===== config.mk =====
export PLATFORM = ihp-sg13g2
export DESIGN_NAME = cache_req_queue_flat
export DESIGN_NICKNAME = d
export VERILOG_FILES = /design/src/rtl/cache_req_queue_pkg.sv /design/src/rtl/cache_req_queue_if.sv /design/src/rtl/cache_req_queue_sync_fifo.sv /design/src/rtl/cache_req_queue.sv /design/src/flat_wrapper.sv
export SDC_FILE = /design/constraint.sdc
export NUM_CORES = 1
export LEC_CHECK = 0
export ABC_AREA = 1
export BUFFER_PORTS_ARGS = -buffer_cell sg13g2_buf_2
export CAP_MARGIN = 20
export CORE_ASPECT_RATIO = 0.8
export CORE_MARGIN = 24
export CORE_UTILIZATION = 30
export DETAILED_ROUTE_END_ITERATION = 7
export PLACE_DENSITY = 0.49
export RECOVER_POWER = 25
export SKIP_CTS_REPAIR_TIMING = 1
export SLEW_MARGIN = 20
export SYNTH_ARGS = -nofsm -noshare
export SYNTH_HDL_FRONTEND = slang
export SYNTH_SLANG_ARGS = --single-unit

===== constraint.sdc =====
create_clock -name clk -period 1.28 [get_ports clk]
set_input_delay 0.192 -clock clk [delete_from_list [all_inputs] [get_ports clk]]
set_output_delay 0.192 -clock clk [all_outputs]
set_load 0.005 [all_outputs]

===== src/rtl/cache_req_queue_pkg.sv =====
// Shared types and default widths for the cache request queue.
package cache_req_pkg;
  localparam int ADDR_WIDTH_DEF = 9;
  localparam int DATA_WIDTH_DEF = 6;
  localparam int DEPTH_DEF      = 4;
  localparam int TIMEOUT_DEF    = 64;

  typedef enum logic [1:0] {IDLE, ISSUE, RESP} state_t;

  typedef struct packed {
    logic                      write;
    logic [ADDR_WIDTH_DEF-1:0] addr;
    logic [DATA_WIDTH_DEF-1:0] wdata;
  } req_t;
endpackage


===== src/rtl/cache_req_queue_if.sv =====
// Request, response and cache-side signals of the cache request queue.
// Handshakes: a transfer happens on a rising edge where valid && ready are both high;
// valid never waits on ready, and the offering side holds its payload until the transfer.
interface cache_req_queue_if #(
  parameter int ADDR_WIDTH = cache_req_pkg::ADDR_WIDTH_DEF,
  parameter int DATA_WIDTH = cache_req_pkg::DATA_WIDTH_DEF,
  parameter int DEPTH      = cache_req_pkg::DEPTH_DEF
);
  import cache_req_pkg::*;
  localparam int CW = $clog2(DEPTH) + 1;

  logic                  req_valid;
  logic                  req_ready;
  logic                  req_write;
  logic [ADDR_WIDTH-1:0] req_addr;
  logic [DATA_WIDTH-1:0] req_wdata;
  logic                  rsp_valid;
  logic                  rsp_ready;
  logic [DATA_WIDTH-1:0] rsp_data;
  logic                  rsp_hit;
  logic                  rsp_write;
  logic                  rsp_err;
  logic [ADDR_WIDTH-1:0] c_addr;
  logic                  c_read;
  logic                  c_write;
  logic [DATA_WIDTH-1:0] c_wdata;
  logic                  c_hit;
  logic [DATA_WIDTH-1:0] c_data;
  logic                  c_strob;
  logic [CW-1:0]         count;
  state_t                dbg_state;

  modport slave (
    input  req_valid, req_write, req_addr, req_wdata, rsp_ready, c_hit, c_data, c_strob,
    output req_ready, rsp_valid, rsp_data, rsp_hit, rsp_write, rsp_err,
           c_addr, c_read, c_write, c_wdata, count, dbg_state
  );

  modport master (
    output req_valid, req_write, req_addr, req_wdata, rsp_ready, c_hit, c_data, c_strob,
    input  req_ready, rsp_valid, rsp_data, rsp_hit, rsp_write, rsp_err,
           c_addr, c_read, c_write, c_wdata, count, dbg_state
  );
endinterface


===== src/rtl/cache_req_queue_sync_fifo.sv =====
// Single-clock FIFO with synchronous active-low reset and registered occupancy.
module sync_fifo #(
  parameter int WIDTH = 16,
  parameter int DEPTH = 4
) (
  input  logic                       clk,
  input  logic                       rst,
  input  logic                       push,
  input  logic                       pop,
  input  logic [WIDTH-1:0]           wdata,
  output logic [WIDTH-1:0]           rdata,
  output logic [$clog2(DEPTH):0]     count,
  output logic                       full,
  output logic                       empty
);
  localparam int PW = $clog2(DEPTH);

  logic [WIDTH-1:0] mem_q [DEPTH];
  logic [WIDTH-1:0] mem_d [DEPTH];
  logic [PW-1:0]    wr_ptr_q, wr_ptr_d, rd_ptr_q, rd_ptr_d;
  logic [PW:0]      count_q, count_d;
  logic             do_push, do_pop;

  assign full    = (count_q == (PW+1)'(DEPTH));
  assign empty   = (count_q == '0);
  assign do_push = push && !full;
  assign do_pop  = pop && !empty;
  assign rdata   = mem_q[rd_ptr_q];
  assign count   = count_q;

  always_comb begin
    mem_d    = mem_q;
    wr_ptr_d = wr_ptr_q;
    rd_ptr_d = rd_ptr_q;
    count_d  = count_q;
    if (do_push) begin
      mem_d[wr_ptr_q] = wdata;
      wr_ptr_d        = wr_ptr_q + PW'(1);
    end
    if (do_pop) rd_ptr_d = rd_ptr_q + PW'(1);
    if (do_push && !do_pop) count_d = count_q + (PW+1)'(1);
    else if (do_pop && !do_push) count_d = count_q - (PW+1)'(1);
  end

  always_ff @(posedge clk) begin
    if (!rst) begin
      wr_ptr_q <= '0;
      rd_ptr_q <= '0;
      count_q  <= '0;
    end else begin
      wr_ptr_q <= wr_ptr_d;
      rd_ptr_q <= rd_ptr_d;
      count_q  <= count_d;
    end
  end

  // Storage carries no reset: occupancy alone decides what is valid.
  always_ff @(posedge clk) begin
    mem_q <= mem_d;
  end
endmodule


===== src/rtl/cache_req_queue.sv =====
// Buffers processor requests, issues them to the cache one at a time and
// returns each result (or a timeout abort) on a valid/ready response port.
module cache_req_queue
  import cache_req_pkg::*;
#(
  parameter int ADDR_WIDTH = ADDR_WIDTH_DEF,
  parameter int DATA_WIDTH = DATA_WIDTH_DEF,
  parameter int DEPTH      = DEPTH_DEF,
  parameter int TIMEOUT    = TIMEOUT_DEF
) (
  input  logic               clk,
  input  logic               rst,
  cache_req_queue_if.slave   bus
);
  localparam int CW = $clog2(DEPTH) + 1;
  localparam int TW = $clog2(TIMEOUT);
  localparam logic [TW-1:0] TMO_LAST = TW'(TIMEOUT - 1);

  typedef struct packed {
    logic                  write;
    logic [ADDR_WIDTH-1:0] addr;
    logic [DATA_WIDTH-1:0] wdata;
  } entry_t;

  entry_t        push_entry, head;
  logic          fifo_push, fifo_pop, fifo_full, fifo_empty;
  logic [CW-1:0] fifo_count;

  state_t                state_q, state_d;
  logic [TW-1:0]         tmo_q, tmo_d;
  logic                  c_read_q, c_read_d, c_write_q, c_write_d;
  logic [ADDR_WIDTH-1:0] c_addr_q, c_addr_d;
  logic [DATA_WIDTH-1:0] c_wdata_q, c_wdata_d;
  logic                  rsp_valid_q, rsp_valid_d, rsp_hit_q, rsp_hit_d;
  logic                  rsp_write_q, rsp_write_d, rsp_err_q, rsp_err_d;
  logic [DATA_WIDTH-1:0] rsp_data_q, rsp_data_d;

  assign bus.req_ready = rst && !fifo_full;
  assign fifo_push     = bus.req_valid && bus.req_ready;
  assign push_entry    = '{write: bus.req_write, addr: bus.req_addr, wdata: bus.req_wdata};

  sync_fifo #(.WIDTH($bits(entry_t)), .DEPTH(DEPTH)) u_fifo (
    .clk   (clk),
    .rst   (rst),
    .push  (fifo_push),
    .pop   (fifo_pop),
    .wdata (push_entry),
    .rdata (head),
    .count (fifo_count),
    .full  (fifo_full),
    .empty (fifo_empty)
  );

  always_comb begin
    state_d     = state_q;
    tmo_d       = tmo_q;
    c_read_d    = c_read_q;
    c_write_d   = c_write_q;
    c_addr_d    = c_addr_q;
    c_wdata_d   = c_wdata_q;
    rsp_valid_d = rsp_valid_q;
    rsp_data_d  = rsp_data_q;
    rsp_hit_d   = rsp_hit_q;
    rsp_write_d = rsp_write_q;
    rsp_err_d   = rsp_err_q;
    fifo_pop    = 1'b0;
    unique case (state_q)
      IDLE: begin
        // Cache outputs are loaded here so they are registered and stable from ISSUE entry.
        if (!fifo_empty) begin
          state_d   = ISSUE;
          tmo_d     = '0;
          c_read_d  = !head.write;
          c_write_d = head.write;
          c_addr_d  = head.addr;
          c_wdata_d = head.wdata;
        end
      end
      ISSUE: begin
        tmo_d = tmo_q + TW'(1);
        if (bus.c_strob || tmo_q == TMO_LAST) begin
          state_d     = RESP;
          fifo_pop    = 1'b1;
          c_read_d    = 1'b0;
          c_write_d   = 1'b0;
          c_addr_d    = '0;
          c_wdata_d   = '0;
          rsp_valid_d = 1'b1;
          rsp_write_d = head.write;
          rsp_err_d   = !bus.c_strob;
          rsp_data_d  = bus.c_strob ? bus.c_data : '0;
          rsp_hit_d   = bus.c_strob ? bus.c_hit : 1'b0;
        end
      end
      RESP: begin
        if (bus.rsp_ready) begin
          state_d     = IDLE;
          rsp_valid_d = 1'b0;
        end
      end
      default: state_d = IDLE;
    endcase
  end

  always_ff @(posedge clk) begin
    if (!rst) begin
      state_q     <= IDLE;
      tmo_q       <= '0;
      c_read_q    <= 1'b0;
      c_write_q   <= 1'b0;
      c_addr_q    <= '0;
      c_wdata_q   <= '0;
      rsp_valid_q <= 1'b0;
      rsp_data_q  <= '0;
      rsp_hit_q   <= 1'b0;
      rsp_write_q <= 1'b0;
      rsp_err_q   <= 1'b0;
    end else begin
      state_q     <= state_d;
      tmo_q       <= tmo_d;
      c_read_q    <= c_read_d;
      c_write_q   <= c_write_d;
      c_addr_q    <= c_addr_d;
      c_wdata_q   <= c_wdata_d;
      rsp_valid_q <= rsp_valid_d;
      rsp_data_q  <= rsp_data_d;
      rsp_hit_q   <= rsp_hit_d;
      rsp_write_q <= rsp_write_d;
      rsp_err_q   <= rsp_err_d;
    end
  end

  assign bus.c_read    = c_read_q;
  assign bus.c_write   = c_write_q;
  assign bus.c_addr    = c_addr_q;
  assign bus.c_wdata   = c_wdata_q;
  assign bus.rsp_valid = rsp_valid_q;
  assign bus.rsp_data  = rsp_data_q;
  assign bus.rsp_hit   = rsp_hit_q;
  assign bus.rsp_write = rsp_write_q;
  assign bus.rsp_err   = rsp_err_q;
  assign bus.count     = fifo_count;
  assign bus.dbg_state = state_q;
endmodule


===== src/flat_wrapper.sv =====
// flat-port wrapper written by rule: the top's interface ports become plain ports
module cache_req_queue_flat import cache_req_pkg::*;
#(
  parameter int ADDR_WIDTH = ADDR_WIDTH_DEF,
  parameter int DATA_WIDTH = DATA_WIDTH_DEF,
  parameter int DEPTH      = DEPTH_DEF,
  parameter int TIMEOUT    = TIMEOUT_DEF
)
  (clk, rst, bus_req_valid, bus_req_write, bus_req_addr, bus_req_wdata, bus_rsp_ready, bus_c_hit, bus_c_data, bus_c_strob, bus_req_ready, bus_rsp_valid, bus_rsp_data, bus_rsp_hit, bus_rsp_write, bus_rsp_err, bus_c_addr, bus_c_read, bus_c_write, bus_c_wdata, bus_count, bus_dbg_state);
  cache_req_queue_if #(.ADDR_WIDTH(ADDR_WIDTH), .DATA_WIDTH(DATA_WIDTH), .DEPTH(DEPTH)) bus_i ();
  input  logic clk;
  input  logic rst;
  input wire logic [$bits(bus_i.req_valid)-1:0] bus_req_valid;
  input wire logic [$bits(bus_i.req_write)-1:0] bus_req_write;
  input wire logic [$bits(bus_i.req_addr)-1:0] bus_req_addr;
  input wire logic [$bits(bus_i.req_wdata)-1:0] bus_req_wdata;
  input wire logic [$bits(bus_i.rsp_ready)-1:0] bus_rsp_ready;
  input wire logic [$bits(bus_i.c_hit)-1:0] bus_c_hit;
  input wire logic [$bits(bus_i.c_data)-1:0] bus_c_data;
  input wire logic [$bits(bus_i.c_strob)-1:0] bus_c_strob;
  output wire logic [$bits(bus_i.req_ready)-1:0] bus_req_ready;
  output wire logic [$bits(bus_i.rsp_valid)-1:0] bus_rsp_valid;
  output wire logic [$bits(bus_i.rsp_data)-1:0] bus_rsp_data;
  output wire logic [$bits(bus_i.rsp_hit)-1:0] bus_rsp_hit;
  output wire logic [$bits(bus_i.rsp_write)-1:0] bus_rsp_write;
  output wire logic [$bits(bus_i.rsp_err)-1:0] bus_rsp_err;
  output wire logic [$bits(bus_i.c_addr)-1:0] bus_c_addr;
  output wire logic [$bits(bus_i.c_read)-1:0] bus_c_read;
  output wire logic [$bits(bus_i.c_write)-1:0] bus_c_write;
  output wire logic [$bits(bus_i.c_wdata)-1:0] bus_c_wdata;
  output wire logic [$bits(bus_i.count)-1:0] bus_count;
  output wire logic [$bits(bus_i.dbg_state)-1:0] bus_dbg_state;
  assign bus_i.req_valid = bus_req_valid;
  assign bus_i.req_write = bus_req_write;
  assign bus_i.req_addr = bus_req_addr;
  assign bus_i.req_wdata = bus_req_wdata;
  assign bus_i.rsp_ready = bus_rsp_ready;
  assign bus_i.c_hit = bus_c_hit;
  assign bus_i.c_data = bus_c_data;
  assign bus_i.c_strob = bus_c_strob;
  assign bus_req_ready = bus_i.req_ready;
  assign bus_rsp_valid = bus_i.rsp_valid;
  assign bus_rsp_data = bus_i.rsp_data;
  assign bus_rsp_hit = bus_i.rsp_hit;
  assign bus_rsp_write = bus_i.rsp_write;
  assign bus_rsp_err = bus_i.rsp_err;
  assign bus_c_addr = bus_i.c_addr;
  assign bus_c_read = bus_i.c_read;
  assign bus_c_write = bus_i.c_write;
  assign bus_c_wdata = bus_i.c_wdata;
  assign bus_count = bus_i.count;
  assign bus_dbg_state = bus_i.dbg_state;
  cache_req_queue #(.ADDR_WIDTH(ADDR_WIDTH), .DATA_WIDTH(DATA_WIDTH), .DEPTH(DEPTH), .TIMEOUT(TIMEOUT)) u_core (.clk(clk), .rst(rst), .bus(bus_i));
endmodule

==> metrics.cfg, run 1 <==
[synthesis]
synthSimpleGateAreaFrac_pct = 16.72
synth_cells = 549
synth_comb_area_leader = compound AO/OA/AOI/OAI gates
yosys.area.top_type = dfrbpq_1
yosysSeqAreaShare_pct = 58.21
syn-cell-area_um2 = 8921
yosysUniqueCellTypes = 26
yosys_warnings = 1
synth_xor_area_share_pct = 0.1627
ys_seq_elements = 106
synth.area.mux_share_pct = 0
synth_compound_area_share_pct = 17.08
synth_area_per_cell_um2 = 16.25
synth_top_area_share_pct = 58.21
synth_area_leaders = dfrbpq_1 58%, o21ai_1 12%, nand2_1 6.7%

[timing]
tightest_slew_ns = 0.2307
drv_fanout = 1
fmax_ghz = 0.8443
finalHoldViolCount = 0
hold_ws_ns = 0.07453
clock_skew_ns = 0.004611
final.period_utilization_pct = 92.54
finalCriticalPeriod_ns = 1.184
report.final.slew_viol_count = 0
relSlewSlack_pct = 90.80
setup_violations = 0

[outcome]
outcome = complete, but fails checks
violations = fanout limit

[finish]
antennaDiodeCount = 0
syn_to_final_growth_pct = 25.81
layout-drive-gt1-share_pct = 12.06
nets = 795
fin_util_pct = 38.57
fillers = 1920

[critical_path]
crit_required_ns = 1.43
end_kind = flop
crit_top_cell = nand2_1
cp.arrival_ns = 1.34
critPathLaunchType = flop
cp.depth = 10
r2r_cells = 10
crit_fanout = 7
crit_family = simple AND/OR/NAND/NOR gates
max_stage_delay_ns = 0.19
path_cells = nand2_1 -> nor3_2 -> a21oi_2 -> nand2_1 -> nand2_1 -> buf_8 -> inv_8 -> buf_4 -> nor2_1 -> nor3_1
path_class = flop to flop
timing.critical_path.buf_inv = 3
critPathSlowestCell = dfrbpq_1

[floorplanning]
placementRows = 40
ios = 61
start_util_pct = 30.65
core-area_um2 = 29100
nWellTaps = 0
die_w_um = 240.8
dieArea_um2 = 48700
die_h_um = 202.2

[grt]
overflow = 0
grt_pass1_wl_um = 27510
antenna_found_initial = 0
grt_pass1_vias = 4244
grt_usage_pct = 4.930
grt_max_degree = 17

[drt]
post_drt_wl_per_cell_um = 22.60
drc_errors = 0
vias_per_cell = 5.182
metal4_length_um = 169
wl_metal2_um = 9474
drt_pass1_iterations = 4
ant_nets = 0
drtIter0Drc = 104
routed_wl_um = 17420
metal3WireLength_um = 7780
vias = 3995

[power]
power.total_mw = 10.26
vdd_drop_max_v = 0.02156
clockPowerShare_pct = 27.7
leakagePower_nw = 1156
p_int_mw = 8.044
pwr-share-seq_pct = 55.7
p_per_area_nw_per_um2 = 914.0
pwr-share-comb_pct = 16.6
p_switching_mw = 2.214
p_sw_share_pct = 21.58

[clocking]
ctsLongestPathBuffers = 2
htreeDepth = 4
cts_tree = done
numClockSinks = 106
cts.clk_slew.worst_paths_ns = 0.03
cts-root-buf = buf_8
cts_buffers = 17
clkLatencyLatePin_ns = 0.30

[worst_hold_path]
whs_path_depth = 3
hold_class = primary input to flop

[place]
io_buffers = 60
hpwl_um = 13690
place_congestion = 0.4779

[run]
cap_violations = 0

worst reg2reg max path, delay by kind of cell (launching register included):
family,cells,stage delay (ns)
and+or+nand+nor,6,0.53
buffers and inverters,3,0.22
AOI/OAI and AO/OA,1,0.09
DFF,1,0.19
routing by layer:
layer / GRT usage, % / share of wire [%] / vias up
Metal2: 11.66 / 54 / 1744
Metal4: 0 / 0.97 / 0
Metal3: 8.367 / 45 / 24
Metal5: 0 / 0 / -
Metal1: - / - / 2227
power by group through the flow:
stage                     sequential, mW  combinational (mW)  clock [mW]
after CTS                           5.74                1.80        2.91
final                               5.72                1.70        2.84
after floorplan                     5.71                1.12           0
after global routing                5.78                1.98        3.04
after detailed placement            5.77                1.78           0
after global placement              5.76                1.76           0
cells in the final DEF (no fill, tap or decap), drive strengths merged, types with 7 or more instances in the layout:
master    n
o21ai   115
dfrbpq  106
nand3     7
buf     144
tiehi   106
nor2     56
nand2    89
a21oi    44
inv      61
nor3     26
a22oi     7
kinds of logic after synthesis:
kind of cell    after synthesis
flops                       106
compound gates              166
xor+xnor                      1
buf+inv                      88
simple gates                187
other cells                   1
synth_stat cells:
library cell	count
inv_2	2
nand3_1	7
xnor2_1	1
buf_1	14
buf_2	9
a21oi_2	1
nand2_2	7
nand2b_1	1
nand4_1	2
buf_4	6
dfrbpq_1	106
nor2_1	51
nor3_1	25
o21ai_1	115
inv_1	50
inv_8	1
inv_4	2
buf_8	4
nand2_1	82
a21oi_1	43
nor2b_1	5
nand3b_1	1
nor2_2	5
nor3_2	1
tiehi	1
a22oi_1	7
path summary, 6_finish.rpt:
path,startpoint,endpoint,slack [ns]
setup reg to reg,u_core.tmo_q[0],u_core.bus.c_addr[7],0.1
setup / recovery,u_core.tmo_q[0],u_core.bus.c_addr[7],0.1
hold / removal,rst,u_core.bus.rsp_data[2],0.07
hold reg to reg,u_core.u_fifo.mem_q[27],u_core.u_fifo.mem_q[27],0.29
sequential cells by signal (all words and copies together), names as in the netlist, 2 cells and up:
register,flops
u_core.u_fifo.mem_q,64
u_core.bus.c_addr,9
u_core.bus.c_wdata,6
u_core.bus.rsp_data,6
u_core.tmo_q,6
u_core.u_fifo.count,3
u_core.bus.dbg_state,2
u_core.u_fifo.rd_ptr_q,2
u_core.u_fifo.wr_ptr_q,2
through the flow:
step	worst slack [ns]	TNS [ns]	std cells	area, µm²
5_1_grt	-0.01359	-0.02799	771	11220
3_5_place_dp	0.06521	0	740	10420
6_report	0.09552	0	771	11220
2_1_floorplan	0.2481	0	654	9683
4_1_cts	0.05409	0	763	11200
3_3_place_gp	0.09541	0	740	10420
area by class of cell:
| class | count | area, µm² | area share, % |
|---|---|---|---|
| Tie cell | 106 | 769.3 | 6.854 |
| Clock inverter | 6 | 32.66 | 0.2910 |
| Inverter | 55 | 326.6 | 2.910 |
| Multi-Input combinational cell | 354 | 3050 | 27.17 |
| Timing Repair Buffer | 127 | 1103 | 9.829 |
| Sequential cell | 106 | 5193 | 46.27 |
| Clock buffer | 17 | 749.3 | 6.676 |
Note: power is estimated with default switching activity, not from simulation.
==> inputs of run 2 (changes only) <==
--- a/config.mk
+++ b/config.mk
@@ -14,5 +14,4 @@
 export DETAILED_ROUTE_END_ITERATION = 7
 export PLACE_DENSITY = 0.49
-export RECOVER_POWER = 25
 export SKIP_CTS_REPAIR_TIMING = 1
 export SLEW_MARGIN = 20
==> constraint.sdc (replaced) <==
create_clock -name clk -period 1.28 [get_ports clk]
set_input_delay 0.192 -clock clk [delete_from_list [all_inputs] [get_ports clk]]
set_output_delay 0.192 -clock clk [all_outputs]
set_load 0.02 [all_outputs]
==> metrics.cfg, run 2 (synthesized netlist as in run 1, its figures left out) <==
[critical_path]
path_cells = nand2_1 -> nor3_2 -> a21oi_2 -> nand2_1 -> nand2_1 -> buf_8 -> inv_8 -> buf_4 -> nor2_1 -> nor3_1  ; unchanged
path_class = flop to flop  ; unchanged
crit_required_ns = 1.44  ; was 1.43 ns
end_kind = flop  ; unchanged
crit_family = simple AND/OR/NAND/NOR gates  ; unchanged
timing.critical_path.buf_inv = 3  ; unchanged
critPathSlowestCell = dfrbpq_1  ; unchanged
crit_top_cell = nand2_1  ; unchanged
critPathLaunchType = flop  ; unchanged
crit_fanout = 7  ; unchanged
cp.arrival_ns = 1.33  ; was 1.34 ns
max_stage_delay_ns = 0.19  ; about the same

[clocking]
numClockSinks = 106  ; unchanged
ctsLongestPathBuffers = 2  ; unchanged
cts_tree = done  ; unchanged
htreeDepth = 4  ; unchanged
cts_buffers = 17  ; unchanged
clkLatencyLatePin_ns = 0.30  ; about the same
cts-root-buf = buf_8  ; unchanged
cts.clk_slew.worst_paths_ns = 0.03  ; about the same

[grt]
overflow = 0  ; unchanged
grt_usage_pct = 4.930  ; unchanged
grt_max_degree = 17  ; unchanged
grt_pass1_wl_um = 27510  ; unchanged
antenna_found_initial = 0  ; unchanged
grt_pass1_vias = 4244  ; unchanged

[timing]
hold_ws_ns = 0.07533  ; was 0.07453 ns
finalCriticalPeriod_ns = 1.171  ; was 1.184 ns
tightest_slew_ns = 0.2251  ; was 0.2307 ns
report.final.slew_viol_count = 0  ; unchanged
setup_violations = 0  ; unchanged
drv_fanout = 1  ; unchanged
clock_skew_ns = 0.004407  ; was 0.004611 ns
relSlewSlack_pct = 91.02  ; was 90.80%
finalHoldViolCount = 0  ; unchanged
final.period_utilization_pct = 91.52  ; was 92.54%
finalSetupTns_ns = 0  ; unchanged
fmax_ghz = 0.8536  ; was 0.8443 GHz

[drt]
drt_pass1_iterations = 4  ; unchanged
drtIter0Drc = 118  ; was 104
drc_errors = 0  ; unchanged
post_drt_wl_per_cell_um = 22.67  ; was 22.60 µm
routed_wl_um = 17480  ; was 17420 µm
ant_nets = 0  ; unchanged
vias_per_cell = 5.206  ; was 5.182
vias = 4014  ; was 3995

[power]
p_switching_mw = 2.400  ; was 2.214 mW
leakagePower_nw = 1156  ; about the same
pwr-share-comb_pct = 18.6  ; was 16.6%
p_sw_share_pct = 22.82  ; was 21.58%
p_int_mw = 8.115  ; was 8.044 mW
power.total_mw = 10.52  ; was 10.26 mW
p_per_area_nw_per_um2 = 932.1  ; was 914.0 nW/µm²
clockPowerShare_pct = 27.0  ; was 27.7%
vdd_drop_max_v = 0.02148  ; was 0.02156 V
pwr-share-seq_pct = 54.4  ; was 55.7%

[place]
hpwl_um = 13690  ; unchanged
dpl-instance-area_um2 = 10420  ; unchanged
dp_cells = 740  ; unchanged
place_congestion = 0.4779  ; unchanged
io_buffers = 60  ; unchanged

[finish]
layout-drive-gt1-share_pct = 16.21  ; was 12.06%
syn_to_final_growth_pct = 26.46  ; was 25.81%
fin_cells = 771  ; unchanged
antennaDiodeCount = 0  ; unchanged
layout_common_cells = 115 x o21ai_1, 106 x dfrbpq_1, 106 x tiehi  ; unchanged
largest_register_ffs = 64  ; unchanged
fin_area_um2 = 11280  ; was 11220 µm²
regMostFlops = u_core.u_fifo.mem_q  ; unchanged
final_common_cell = o21ai_1  ; unchanged
nets = 795  ; unchanged

[floorplanning]
core-area_um2 = 29100  ; unchanged
nWellTaps = 0  ; unchanged
die_h_um = 202.2  ; unchanged
die_w_um = 240.8  ; unchanged
placementRows = 40  ; unchanged
ios = 61  ; unchanged
start_util_pct = 30.65  ; unchanged
dieArea_um2 = 48700  ; unchanged

[outcome]
outcome = complete, but fails checks  ; unchanged
violations = fanout limit  ; unchanged

[run]
cap_violations = 0  ; unchanged

[worst_hold_path]
hold_class = primary input to flop  ; unchanged

==> run 2: cell type report <==
type | count | area (µm²)
repair buffers | 127 | 1161
flip-flops and latches | 106 | 5193
tie cells | 106 | 769.3
multi-input cells | 354 | 3050
clock buffers | 17 | 749.3
clock inverters | 6 | 32.66
fillers | 1906 | 17820
inverters | 55 | 326.6
==> run 2: power groups by stage <==
| stage | Sequential (mW) | Combinational [mW] | Clock, mW |
|---|---|---|---|
| CTS | 5.74 | 1.98 | 2.91 |
| floorplan | 5.90 | 1.12 | 0 |
| detailed placement | 5.77 | 1.97 | 0 |
| finish | 5.72 | 1.95 | 2.84 |
| global placement | 5.76 | 1.95 | 0 |
| global route | 5.78 | 2.23 | 3.04 |
==> run 2: per-stage QoR <==
stage | setup slack (ns) | utilization [%]
after floorplan | 0.1634 | -
after global placement | 0.09541 | 35.81
after detailed placement | 0.06521 | 35.81
after CTS | 0.05409 | 38.50
after global routing | -0.01359 | 38.77
final | 0.1086 | 38.77
==> run 2: worst paths after layout <==
path	startpoint	to	slack, ns	depth (start not counted)
setup / recovery	u_core.tmo_q[0]	u_core.bus.c_addr[7]	0.11	10
hold / removal	rst	u_core.bus.rsp_data[2]	0.08	3
setup reg to reg	u_core.tmo_q[0]	u_core.bus.c_addr[7]	0.11	10
hold reg to reg	u_core.u_fifo.mem_q[27]	u_core.u_fifo.mem_q[27]	0.29	2
==> run 2: per-layer routing <==
layer | vias up | GRT usage [%] | wire [µm]
Metal1 | 2230 | - | -
Metal2 | 1750 | 11.66 | 9517
Metal3 | 31 | 8.367 | 7712
Metal4 | 3 | 0 | 196
Metal5 | - | 0 | 54
==> run 2: worst min-delay path: stages <==
cell	delay, ns
buf_2	0.07
inv_4	0.04
nor2_1	0.04
